<file path="src/rtl/seq_match_logger_if.sv">
// Match-event read port: timestamp of the oldest buffered match with valid/ready.
// Latency: none, this is a plain signal bundle.
// Backpressure: the consumer holds out_ready low to stall; the producer keeps out_ts stable.
interface seq_match_logger_if #(
    parameter int TS_W = 16
);
    logic            out_valid;
    logic            out_ready;
    logic [TS_W-1:0] out_ts;

    // Logger side: presents entries, observes ready.
    modport master (output out_valid, output out_ts, input out_ready);
    // Consumer side: observes entries, drives ready.
    modport slave  (input out_valid, input out_ts, output out_ready);
endinterface

</file>
<file path="src/rtl/seq_match_logger.sv">
// Timestamps detector match pulses into a small FIFO, counts matches (saturating), flags drops.
// Latency: a match in cycle N is visible on out_valid/out_ts from cycle N+1; no bypass.
// Backpressure: a full FIFO drops new matches (sticky overflow) unless a pop occurs in the same cycle.
module seq_match_logger #(
    parameter int TS_W  = 16,
    parameter int DEPTH = 4,
    parameter int CNT_W = 16
) (
    input  logic                     clk,
    input  logic                     reset,
    input  logic                     match,
    input  logic                     clear,
    seq_match_logger_if.master       evt,
    output logic [$clog2(DEPTH):0]   fill,
    output logic [CNT_W-1:0]         match_count,
    output logic                     overflow
);
    localparam int AW = $clog2(DEPTH);

    logic [TS_W-1:0] ts;
    logic [AW:0]     wr_ptr;
    logic [AW:0]     rd_ptr;
    logic [TS_W-1:0] mem [DEPTH];

    logic empty;
    logic full;
    logic pop;
    logic push;
    logic drop;

    // Pointers carry one extra wrap bit so full and empty are distinguishable.
    assign empty = (wr_ptr == rd_ptr);
    assign full  = (wr_ptr[AW-1:0] == rd_ptr[AW-1:0]) && (wr_ptr[AW] != rd_ptr[AW]);

    // clear overrides everything in the same cycle: no pop, no store, no count.
    assign pop  = !empty && evt.out_ready && !clear;
    assign push = match && !clear && (!full || pop);
    assign drop = match && !clear && full && !pop;

    // Outputs decode from registers only.
    assign evt.out_valid = !empty;
    assign evt.out_ts    = mem[rd_ptr[AW-1:0]];
    assign fill          = wr_ptr - rd_ptr;

    // Free-running timestamp; the pre-increment value is what a push stores.
    always_ff @(posedge clk or negedge reset) begin
        if (!reset) begin
            ts <= '0;
        end else if (clear) begin
            ts <= '0;
        end else begin
            ts <= ts + TS_W'(1);
        end
    end

    // FIFO pointer update; a flush simply re-aligns both pointers.
    always_ff @(posedge clk or negedge reset) begin
        if (!reset) begin
            wr_ptr <= '0;
            rd_ptr <= '0;
        end else if (clear) begin
            wr_ptr <= '0;
            rd_ptr <= '0;
        end else begin
            if (push) wr_ptr <= wr_ptr + (AW+1)'(1);
            if (pop)  rd_ptr <= rd_ptr + (AW+1)'(1);
        end
    end

    // Entry storage needs no reset: contents are only observed while out_valid is high.
    always_ff @(posedge clk) begin
        if (push) mem[wr_ptr[AW-1:0]] <= ts;
    end

    // Match counter counts pushed and dropped matches alike, pinned at all-ones.
    always_ff @(posedge clk or negedge reset) begin
        if (!reset) begin
            match_count <= '0;
        end else if (clear) begin
            match_count <= '0;
        end else if (match && (match_count != {CNT_W{1'b1}})) begin
            match_count <= match_count + CNT_W'(1);
        end
    end

    // Sticky drop flag, released only by clear or reset.
    always_ff @(posedge clk or negedge reset) begin
        if (!reset) begin
            overflow <= 1'b0;
        end else if (clear) begin
            overflow <= 1'b0;
        end else if (drop) begin
            overflow <= 1'b1;
        end
    end
endmodule

</file>
<file path="src/flat_wrapper.sv">
// flat-port wrapper written by rule: the top's interface ports become plain ports
module seq_match_logger_flat 
#(
    parameter int TS_W  = 16,
    parameter int DEPTH = 4,
    parameter int CNT_W = 16
)
  (clk, reset, match, clear, fill, match_count, overflow, evt_out_valid, evt_out_ts, evt_out_ready);
  seq_match_logger_if #(.TS_W(TS_W)) evt_i ();
  input  logic clk;
  input  logic reset;
  input  logic match;
  input  logic clear;
  output logic [$clog2(DEPTH):0] fill;
  output logic [CNT_W-1:0] match_count;
  output logic overflow;
  output wire logic [$bits(evt_i.out_valid)-1:0] evt_out_valid;
  output wire logic [$bits(evt_i.out_ts)-1:0] evt_out_ts;
  input wire logic [$bits(evt_i.out_ready)-1:0] evt_out_ready;
  assign evt_out_valid = evt_i.out_valid;
  assign evt_out_ts = evt_i.out_ts;
  assign evt_i.out_ready = evt_out_ready;
  seq_match_logger #(.TS_W(TS_W), .DEPTH(DEPTH), .CNT_W(CNT_W)) u_core (.clk(clk), .reset(reset), .match(match), .clear(clear), .evt(evt_i), .fill(fill), .match_count(match_count), .overflow(overflow));
endmodule
</file>
<file path="config.mk">
export PLATFORM = asap7
export DESIGN_NAME = seq_match_logger_flat
export DESIGN_NICKNAME = d
export VERILOG_FILES = /design/src/rtl/seq_match_logger_if.sv /design/src/rtl/seq_match_logger.sv /design/src/flat_wrapper.sv
export SDC_FILE = /design/constraint.sdc
export NUM_CORES = 1
export LEC_CHECK = 0
export ABC_AREA = 0
export BUFFER_PORTS_ARGS = -buffer_cell BUFx2_ASAP7_75t_R
export CAP_MARGIN = 10
export CORE_MARGIN = 1
export CORE_UTILIZATION = 31
export CORNER = TC
export CTS_BUF_LIST = BUFx16f_ASAP7_75t_R
export DETAILED_ROUTE_END_ITERATION = 16
export MAX_ROUTING_LAYER = M5
export SETUP_SLACK_MARGIN = 5.0
export SLEW_MARGIN = 20
export SYNTH_ARGS = -nofsm -noshare
export SYNTH_HDL_FRONTEND = slang
export SYNTH_SLANG_ARGS = --single-unit
</file>
<file path="constraint.sdc">
# times in ps, capacitances in fF
create_clock -name clk -period 605 [get_ports clk]
set_clock_uncertainty 15 [all_clocks]
set_input_delay 0 -clock clk [delete_from_list [all_inputs] [get_ports clk]]
set_output_delay 0 -clock clk [all_outputs]
set_load 2 [all_outputs]
</file>
Yosys cells after proc, flatten, opt, wreduce, memory -nomap -nowiden
Memories as Yosys holds them, arrays and structs flattened.
Cells that the tools add are included.
Cells by class
  multiplexer cells: 11
  reductions and logical operators: 17
  equality and inequality tests: 4
  add/subtract/negate cells: 5
Operator list (count)
  $mux W16: 3
  $add A16 B1 Y16 const B: 2
  $ne A16 B16 Y1 const B: 1
  $mux W3: 4
  $logic_and A1 B1 Y1: 8
  $reduce_bool A2 Y1: 4
  $add A3 B1 Y3 const B: 2
  $logic_not A1 Y1: 4
  $mux W1: 4
  $eq A3 B3 Y1: 1
  $sub A3 B3 Y3: 1
  $eq A2 B2 Y1: 1
  $logic_or A1 B1 Y1: 1
  $ne A1 B1 Y1: 1
Storage, ports and cells
  word-level logic and storage cells: 43
  flip-flop bits (word level): 39
  bits in writable memories: 64
  output and inout port bits: 37
  bits of input ports: 5
  memories kept: 1
Memory list
  u_core.mem: words 4, bits a word 16, read ports 1, clocked after memory_dff 0, write ports 1, RTL line seq_match_logger.sv:23  | logic [TS_W-1:0] mem [DEPTH];

Logic depth before layout (Yosys ltp)
Gate-level depths: netlist (run 1).
  depth after elaboration: 8
  mapped depth: 7

Worst setup path before layout (run 1)
Ideal clock, no wire load.
  path type: reg2reg
  start point: reg u_core.wr_ptr[2]
  end point: reg u_core.wr_ptr[1]
  period minus slack after synthesis: 322.4 ps
  data required time: 562.7 ps
  setup time: 27.3 ps
  setup slack: 282.6 ps
  arrival: 280.1 ps
  stages on the path, launching flop included: 8
  cells stage by stage: DFFASRHQNx1 XOR2x2 OA21x2 BUFx2 AOI211x1 BUFx2 OR3x1 NAND2x1
On the way
  longest elaborated chain between the ends: 7
  elaborated cells between the ends (all ways): 10
Ends and longest elaborated chain
  start, declared: RTL line seq_match_logger.sv:21  | logic [AW:0] wr_ptr;
  start signal, assigned: RTL line seq_match_logger.sv:65  | if (push) wr_ptr <= wr_ptr + (AW+1)'(1);
  $eq A3 B3 Y1: RTL line seq_match_logger.sv:32  | assign empty = (wr_ptr == rd_ptr);
  $logic_not A1 Y1: RTL line seq_match_logger.sv:36  | assign pop = !empty && evt.out_ready && !clear;
  $logic_and A1 B1 Y1 (2 in series): RTL line seq_match_logger.sv:36
  $logic_or A1 B1 Y1 *: RTL line seq_match_logger.sv:37  | assign push = match && !clear && (!full || pop);
  $logic_and A1 B1 Y1 *: RTL line seq_match_logger.sv:37
  $reduce_bool A2 Y1 (no line) *
Every way passes the cells marked *; elsewhere a longest branch is shown, timed or not.
A chain may end at the register's enable or synchronous reset.

Final worst setup path (run 1)
  start point: reg u_core.wr_ptr[0]
  end point: reg u_core.wr_ptr[1]
On the way
  longest elaborated chain between the ends: 7
  elaborated cells between the ends (all ways): 13
Ends and longest elaborated chain
  branches (longest 7 deep; another with $add A3 B1 Y3)
Parallel ways; which one is timed is not known. The select of a mux whose other input is x is not followed.

==> results of run 1 <==
-- cells in the final DEF, fill, tap and decap left out --
master and count:
AOI221x1 1, TIEHIx1 39, AO21x1 23, NOR2x2 1, DFFASRHQNx1 39, AND4x1 4, NOR2x1 3, INVx1 40
INVx2 1, INVx3 2, BUFx2 49, OAI21x1 24, NAND2x1 42, AND2x2 45, XNOR2x2 7, OR4x1 7
AOI21x1 57, OA211x2 18, AND3x1 32, OR2x2 19, DFFHQNx1 64, NAND3x1 2, BUFx16f 11, OR5x1 3
OA21x2 20, AOI211x1 4, OR3x2 1, NAND2x2 1, OR3x1 10, NOR3x1 5, XOR2x2 7, AND3x2 1
INVx5 2, BUFx3 5, FAx1 1
-- sequential cells by signal, indices dropped and copies added (netlist names) --
| name | flops |
|---|---|
| u_core.match_count | 16 |
| u_core.rd_ptr | 3 |
| u_core.overflow | 1 |
| u_core.mem | 64 |
| u_core.ts | 16 |
| u_core.wr_ptr | 3 |
-- worst max-delay path, delay by kind of cell (launching register included) --
kind | cells | cell delay, ps
and+or+nand+nor | 3 | 139
DFF | 1 | 84
xor gates and xnor gates | 1 | 53
AOI/OAI and AO/OA | 1 | 107
-- through the flow --
| stage | hold WS (ps) | utilization [%] |
|---|---|---|
| final | -3.18 | 35.8 |
| after global routing | 1.33 | 35.8 |
| after CTS | 0.174 | 35.8 |
| after detailed placement | 24.0 | 33.9 |
| after global placement | 23.9 | 33.9 |
| after floorplan | -36.2 | - |
-- worst min-delay path by stage --
stage,start,endpoint,slack [ps]
after floorplan,reset,u_core.match_count[0],-36
after global placement,reset,u_core.match_count[14],24
after detailed placement,reset,u_core.match_count[14],24
after CTS,match,u_core.overflow,0.2
after global routing,match,u_core.overflow,1
final,reset,u_core.match_count[14],-3
-- kinds of logic (layout without fill, tap and decap cells) --
| kind of cell | after synthesis | count (layout) | share of synthesized area [%] |
|---|---|---|---|
| fa+ha+maj | 1 | 1 | 0.277 |
| xor+xnor | 14 | 14 | 3.05 |
| other cells | 1 | 39 | 0.0594 |
| buf+inv | 81 | 110 | 6.69 |
| compound gates | 147 | 147 | 22.4 |
| simple gates | 176 | 176 | 22.1 |
| flops | 103 | 103 | 45.4 |
-- cell type report --
class	instances	area [um2]	share of cell area, %
timing repair buffer	54	4.01	4.81
tap	112	3.27	3.92
clock inverter	5	0.408	0.490
multi-input combinational	338	35.3	42.3
sequential	103	33.4	40.1
tie	39	1.71	2.05
clock buffer	11	3.53	4.23
inverter	40	1.75	2.10
-- metal layers --
metal | vias up | global-route usage [%]
M1 | 1826 | -
M2 | 2654 | 14.0
M3 | 195 | 11.3
M4 | 29 | 1.02
M5 | 0 | 1.62
M6 | 0 | -
M7 | - | -
-- power by group --
part | switching (mW) | internal, mW | leakage [nW]
sequential | 0.0329 | 0.247 | 20.3
clock | 0.0837 | 0.128 | 6.09
combinational | 0.0725 | 0.0707 | 41.3
==> metrics.csv, run 1 <==
metric,value,unit
violations in the final reports,negative hold slack,
placed cells,678,
synth unique cells,32,
Port Buffer Count,41,
Async SR Flop Fraction,37.9,%
Finished Layout Cells,702,
Peak Freq,2.30,GHz
"Cell Area, Synth",73.7,um2
Setup crit start,u_core.wr_ptr[0],
Place WS,178,ps
Mapped Cells,523,
Post-DP Area,78.8,um2
Setup Buffers After CTS,0,
crit path capture type,register,
sequential-to-total area share from yosys stat,45.4,%
leakage,67.6,nW
CP required,616,ps
CTS tree,done,
endpoints failing hold,9,
R2R Setup Slk,169,ps
synthesis-to-finish area growth,13.2,%
M4 wire length,73,um
die area,303,um2
Core Area,233,um2
max cap viols,0,
hold slack,-3.18,ps
Clock transition at path regs,13,ps
setup TNS,0,ps
design area,83.4,um2
Tcrit/Tclk final,72.0,%
Setup crit end,u_core.wr_ptr[1],
synth cell count leaders,"DFFHQNx1, AOI21x1, AND2x2",
DRC Markers,0,
minimum clock period,436,ps
clock buffer depth,2,
Power Dens Cells,7620,nW/um2
worst skew pair latency,49,ps
CTS Hold Bufs,8,
Rows,56,
ranking of synthesized cells by area,"DFFHQNx1, DFFASRHQNx1, AOI21x1",
CTS H-Tree Depth,3,
DR pass1 iterations,3,
Setup WS post-layout,169,ps
drt wl/cell,1.99,um
initial core utilization,31.7,%
main flop type after synthesis,DFFHQNx1,
first-pass GRT wire length,2.23,mm
vias in the first global route,4503,
remaining global-route overflow,0,
maximum fanout along the worst path,21,
I/O pin count,42,
Highest Signal Layer,M5,
vias per inst,6.70,
CP Class,reg -> reg,
most frequent cell after synthesis,DFFHQNx1,
largest net degree at the start of global routing,50,
Peak VDD IR,0.00216,V
#FFs+latches synth,103,
clock root cell,BUFx16f,
slowest CP cell,AOI211x1,
synth warn,1,
outcome,"finished, violations left",
Setup-failing EPs final,0,
Antenna Cells,0,
chip width,17.4,um
total number of vias,4704,
GP Congestion,0.584,
post-synth top area share,25.3,%
post-CTS sizing,0,
GRT Overall Usage,7.46,%
Num CTS Buffers,9,
Die Y,17.4,um
M3 WL,689,um
Yosys top cell by area,DFFHQNx1,
Final ANT Viol Nets,0,
Detailed Place HPWL,950,um
Max stage delay on crit path,107,ps
CTS Sinks,103,
Slew @ Worst Pin,234,ps
Synth Area per Inst,0.141,um2
Max Slew Vio Count,0,
wl on M2,604,um
cell chain of the critical path,XOR2x2 -> NOR2x2 -> AOI211x1 -> NAND2x2 -> NAND2x1,
nets,591,
fill cell count,1092,
r2r endpoint,u_core.wr_ptr[1],
RSZ-0062 raised after global routing,false,
share of cells above drive strength 1,32.2,%
Hold WC Path Type,in -> async,
WL final,1.40,mm
relative slew slack,26.8,%
worst r2r src,u_core.wr_ptr[0],
critical path arrival,446,ps
nature of the critical path startpoint,register,
total power,0.636,mW
reg2reg path depth,5,
First DRT Iteration DRCs,82,
No activity file was read; power rests on OpenSTA's default activity.
==> inputs of run 2 (changes only) <==
Clock period 605 ps to 454 ps, I/O delays scaled along.
==> run 2 against run 1 <==
  * The flow now finishes without violations
  * Combinational power up 34%
  * Sequential share of layout area down 0.59 points
  * Setup slack worse by 97 ps
  * Cell count up 0.57%
  * Register-to-register slack worse by 62 ps
  * Global-route usage up 0.10 points
  * Hold slack better by 7.9 ps
  * Design area up 1.5%
  * Clock power up 42%
  * Critical path type is now reg -> out
  * Critical endpoint is now evt_out_ts[4]
  * Largest cell class unchanged
  * Largest power group unchanged
==> metrics.csv, run 2 (same netlist as run 1, synthesis figures left out) <==
metric,value,unit,change
hold path start,match,,
cell chain of the critical path,BUFx3 -> INVx1 -> BUFx3 -> OAI21x1 -> AO21x1 -> BUFx2,,
Post-DP Area,78.9,um2,+0.11%
storage element area,33.4,um2,unchanged
Max Slew Vio Count,0,,unchanged
max cap viols,0,,unchanged
fin util,36.4,%,+0.54 points
Slew @ Worst Pin,198,ps,-36.5 ps
nets,595,,+0.68%
GRT Overall Usage,7.57,%,+0.10 points
CP required,439,ps,-177 ps
worst r2r src,u_core.ts[0],,
Detailed Place HPWL,935,um,-1.5%
remaining global-route overflow,0,,unchanged
Power Dens Cells,10200,nW/um2,+34%
First DRT Iteration DRCs,81,,-1.2%
total power,0.865,mW,+36%
initial core utilization,31.7,%,unchanged
Setup crit start,u_core.rd_ptr[0],,
post-CTS sizing,0,,unchanged
largest net degree at the start of global routing,50,,unchanged
leakage,68.5,nW,+1.4%
M3 WL,703,um,+2.0%
worst path bufs/invs,4,,+4
Die Y,17.4,um,unchanged
vias per inst,6.72,,+0.26%
Peak Freq,2.62,GHz,
GP Congestion,0.585,,+0.19%
Setup-failing EPs final,0,,unchanged
"commonest cells after routing, fill and taps aside","DFFHQNx1, AOI21x1, BUFx2",,
Max stage delay on crit path,71,ps,-36 ps
minimum clock period,381,ps,
RSZ-0062 raised after global routing,false,,
clock root cell,BUFx16f,,
clock buffer depth,2,,unchanged
CTS Hold Bufs,11,,+3
endpoints failing hold,0,,-9
Port Buffer Count,41,,unchanged
critical path arrival,366,ps,-80 ps
R2R Setup Slk,107,ps,-62 ps
Setup Buffers After CTS,0,,unchanged
worst skew pair latency,49,ps,about the same
CP Class,reg -> out,,
DRC Markers,0,,unchanged
reg2reg path depth,5,,unchanged
hold path cells,4,,
design area,84.6,um2,+1.5%
Clock transition at path regs,13,ps,about the same
Num CTS Buffers,9,,unchanged
slowest CP cell,BUFx3,,
chip width,17.4,um,unchanged
Peak VDD IR,0.00398,V,+84%
I/O pin count,42,,unchanged
nature of the critical path startpoint,register,,
Core Area,233,um2,unchanged
max FFs per register,64,,unchanged
share of cells above drive strength 1,32.5,%,+0.29 points
CTS H-Tree Depth,3,,unchanged
synthesis-to-finish area growth,14.9,%,
die area,303,um2,unchanged
crit path capture type,output port,,
M4 wire length,89,um,+22%
Tcrit/Tclk final,84.0,%,
Antenna Cells,0,,unchanged
CP top delay family,buffers and inverters,,
outcome,completed,,
total number of vias,4743,,+0.83%
CTS tree,done,,
"commonest non-fill, non-tap cell in the layout",DFFHQNx1,,
setup TNS,0,ps,unchanged
DR pass1 iterations,4,,+1
r2r endpoint,u_core.ts[15],,
CTS Sinks,103,,unchanged
drt wl/cell,1.98,um,-0.57%
CP most frequent cell,BUFx3,,
fill cell count,1076,,-1.5%
footprint of the multi-input gates,35.3,um2,unchanged
Final ANT Viol Nets,0,,unchanged
WL final,1.40,mm,unchanged
vias in the first global route,4520,,+0.38%
Hold WC Path Type,in -> reg,,
wl on M2,576,um,-4.6%
relative slew slack,38.2,%,+11 points
maximum fanout along the worst path,49,,+130%
worst hold endpoint,u_core.match_count[0],,
Rows,56,,unchanged
first-pass GRT wire length,2.25,mm,+1.0%
run 2: worst max path at each step:
stage,slack (ps),to,depth (start not counted)
after CTS,69,evt_out_ts[4],6
after global routing,53,evt_out_ts[4],6
after detailed placement,108,u_core.ts[15],5
final,73,evt_out_ts[4],6
after global placement,112,u_core.ts[15],5
after floorplan,132,u_core.wr_ptr[1],7
run 2: per-stage QoR:
stage	cells	hold slack, ps	setup slack [ps]
finish	706	4.72	72.9
CTS	706	1.96	68.8
floorplan	561	-36.2	132
global placement	679	22.0	112
detailed placement	679	22.7	108
global route	706	7.10	53.2
run 2: power breakdown:
part | switching (mW) | internal [mW] | leakage (nW)
combinational | 0.0975 | 0.0948 | 41.7
clock | 0.113 | 0.187 | 6.63
sequential | 0.0431 | 0.330 | 20.3
total | 0.254 | 0.611 | 68.5
run 2: worst min-delay path, delay by kind of cell:
family	cells	cell delay (ps)
buf+inv	2	35
compound gates	1	13
simple gates	1	33
run 2: final cells by class:
type                            count  area share [%]
Multi-Input combinational cell    338            41.7
Sequential cell                   103            39.5
Timing Repair Buffer               58            5.10
Clock buffer                       12            4.55
Tap cell                          112            3.86
Inverter                           40            2.07
Tie cell                           39            2.02
Clock inverter                      4            1.22
run 2: routing by layer:
layer	part of all wire, %	track usage [%]	vias to the layer above
M7	0	-	-
M6	0	-	0
M5	1.9	1.26	0
M4	6.4	1.73	33
M3	50	11.9	192
M2	41	13.4	2684
M1	-	-	1834
==> inputs of run 3 (changes only) <==
Clock period 454 ps to 310 ps, I/O delays scaled along.
==> run 3 against run 2 <==
  * Design area rose by 3.1%
  * Power increased by 44%
  * Critical path depth decreased by 1
  * Non-clock buffer count increased by 30
  * Die area stayed put
  * Critical path type is now reg -> reg
==> metrics.csv, run 3 (same netlist as run 1, synthesis figures left out) <==
metric,value,unit,change
CTS Sinks,103,,unchanged
nature of the critical path startpoint,register,,
worst path bufs/invs,0,,-4
total power,1.24,mW,+44%
WL final,1.43,mm,+2.8%
largest net degree at the start of global routing,49,,-2.0%
Slew @ Worst Pin,200,ps,+2.04 ps
Clock transition at path regs,15,ps,+3 ps
Antenna Cells,0,,unchanged
worst skew pair latency,49,ps,about the same
Core Area,233,um2,unchanged
Setup-failing EPs final,0,,unchanged
drt wl/cell,1.95,um,-1.4%
M2 Usage GRT,14.1,%,+0.70 points
M3 WL,718,um,+2.1%
max cap viols,0,,unchanged
cell chain of the critical path,OR5x1 -> OR3x1 -> OR4x1 -> NAND2x1 -> OA211x2,,
crit path capture type,register,,
clock root cell,BUFx16f,,
share of cells above drive strength 1,36.2,%,+3.7 points
Detailed Place HPWL,965,um,+3.2%
RSZ-0062 raised after global routing,false,,
outcome,completed,,
die area,303,um2,unchanged
Die Y,17.4,um,unchanged
Num CTS Buffers,9,,unchanged
clock buffer depth,2,,unchanged
nets,625,,+5.0%
First DRT Iteration DRCs,65,,-20%
CP Class,reg -> reg,,
Tcrit/Tclk final,96.9,%,
"commonest non-fill, non-tap cell in the layout",DFFHQNx1,,
I/O pin count,42,,unchanged
Final ANT Viol Nets,0,,unchanged
CTS tree,done,,
slowest CP cell,OR5x1,,
Power Dens Cells,14300,nW/um2,+39%
worst r2r src,u_core.ts[0],,
GRT Overall Usage,7.78,%,+0.21 points
chip width,17.4,um,unchanged
GP Congestion,0.572,,-2.1%
Max stage delay on crit path,65,ps,-6 ps
maximum fanout along the worst path,5,,-90%
critical path arrival,314,ps,-52 ps
Setup crit start,u_core.ts[0],,
initial core utilization,31.7,%,unchanged
M4 wire length,82,um,-7.9%
Max Slew Vio Count,0,,unchanged
M4 GRT Util,1.80,%,+0.065 points
fin util,37.5,%,+1.1 points
remaining global-route overflow,0,,unchanged
Rows,56,,unchanged
vias in the first global route,4619,,+2.2%
wl on M2,611,um,+6.1%
relative slew slack,37.6,%,-0.64 points
DRC Markers,0,,unchanged
first-pass GRT wire length,2.31,mm,+2.5%
Peak Freq,3.33,GHz,
minimum clock period,300,ps,
Post-DP Area,81.4,um2,+3.1%
synthesis-to-finish area growth,18.4,%,
CP required,324,ps,-115 ps
CP top delay family,simple AND/OR/NAND/NOR gates,,
DR pass1 iterations,3,,-1
"commonest cells after routing, fill and taps aside","DFFHQNx1, AOI21x1, BUFx2",,
M3 GRT Util,12.0,%,+0.059 points
vias per inst,6.51,,-3.0%
max FFs per register,64,,unchanged
CTS H-Tree Depth,3,,unchanged
Peak VDD IR,0.00533,V,+34%
leakage,74.8,nW,+9.1%
Hold WC Path Type,in -> async,,
GRT busiest layer,M2,,
design area,87.2,um2,+3.1%
Port Buffer Count,41,,unchanged
total number of vias,4795,,+1.1%
endpoints failing hold,0,,unchanged
==> run 3: stage by stage <==
stage | TNS (ps) | hold slack, ps | cells | setup slack [ps]
global route | 0 | 5.65 | 736 | 5.70
detailed placement | 0 | 22.4 | 705 | 7.30
finish | 0 | 2.72 | 736 | 9.72
floorplan | -12.2 | -36.2 | 561 | -10.3
CTS | 0 | 0.735 | 733 | 6.41
global placement | 0 | 22.0 | 705 | 10.4
==> run 3: worst paths after layout <==
path	slack, ps	to	depth (start not counted)
setup / recovery	10	u_core.ts[10]	5
hold / removal	3	u_core.match_count[15]	4
setup reg to reg	10	u_core.ts[10]	5
hold reg to reg	37	u_core.mem[1][11]	1
max in group asynchronous	217	u_core.ts[3]	4
min in group clk	4	u_core.match_count[0]	4
==> run 3: area by class of cell <==
class                   instances  area [um2]
inverters                      40        1.76
fillers                      1078         145
repair buffers                 88        7.29
tie cells                      39        1.71
well taps                     112        3.27
multi-input cells             338        35.3
clock buffers                  10        3.21
clock inverters                 6        1.28
flip-flops and latches        103        33.4
==> run 3: what timing repair did <==
action	in CTS	in global routing
hold buffers	11	0
endpoints found under the setup margin	16	50
hold endpoints to repair	49	0
setup buffers	1	3
pin swaps	0	4
gates resized for setup	3	3
==> run 3: report_power, final <==
| group | internal, mW | switching, mW | total (mW) |
|---|---|---|---|
| registers | 0.483 | 0.0620 | 0.545 |
| clock network | 0.236 | 0.175 | 0.410 |
| logic | 0.143 | 0.145 | 0.289 |
==> run 3: routing by layer <==
layer | up-vias | part of all wire, %
M1 | 1894 | -
M2 | 2713 | 43
M3 | 163 | 50
M4 | 25 | 5.7
M5 | 0 | 1.4
M6 | 0 | 0
M7 | - | 0
==> run 3: worst reg2reg max path: stages (launching register included) <==
cell         delay, ps
DFFASRHQNx1         61
OR5x1               65
OR3x1               51
OR4x1               50
NAND2x1             13
OA211x2             27
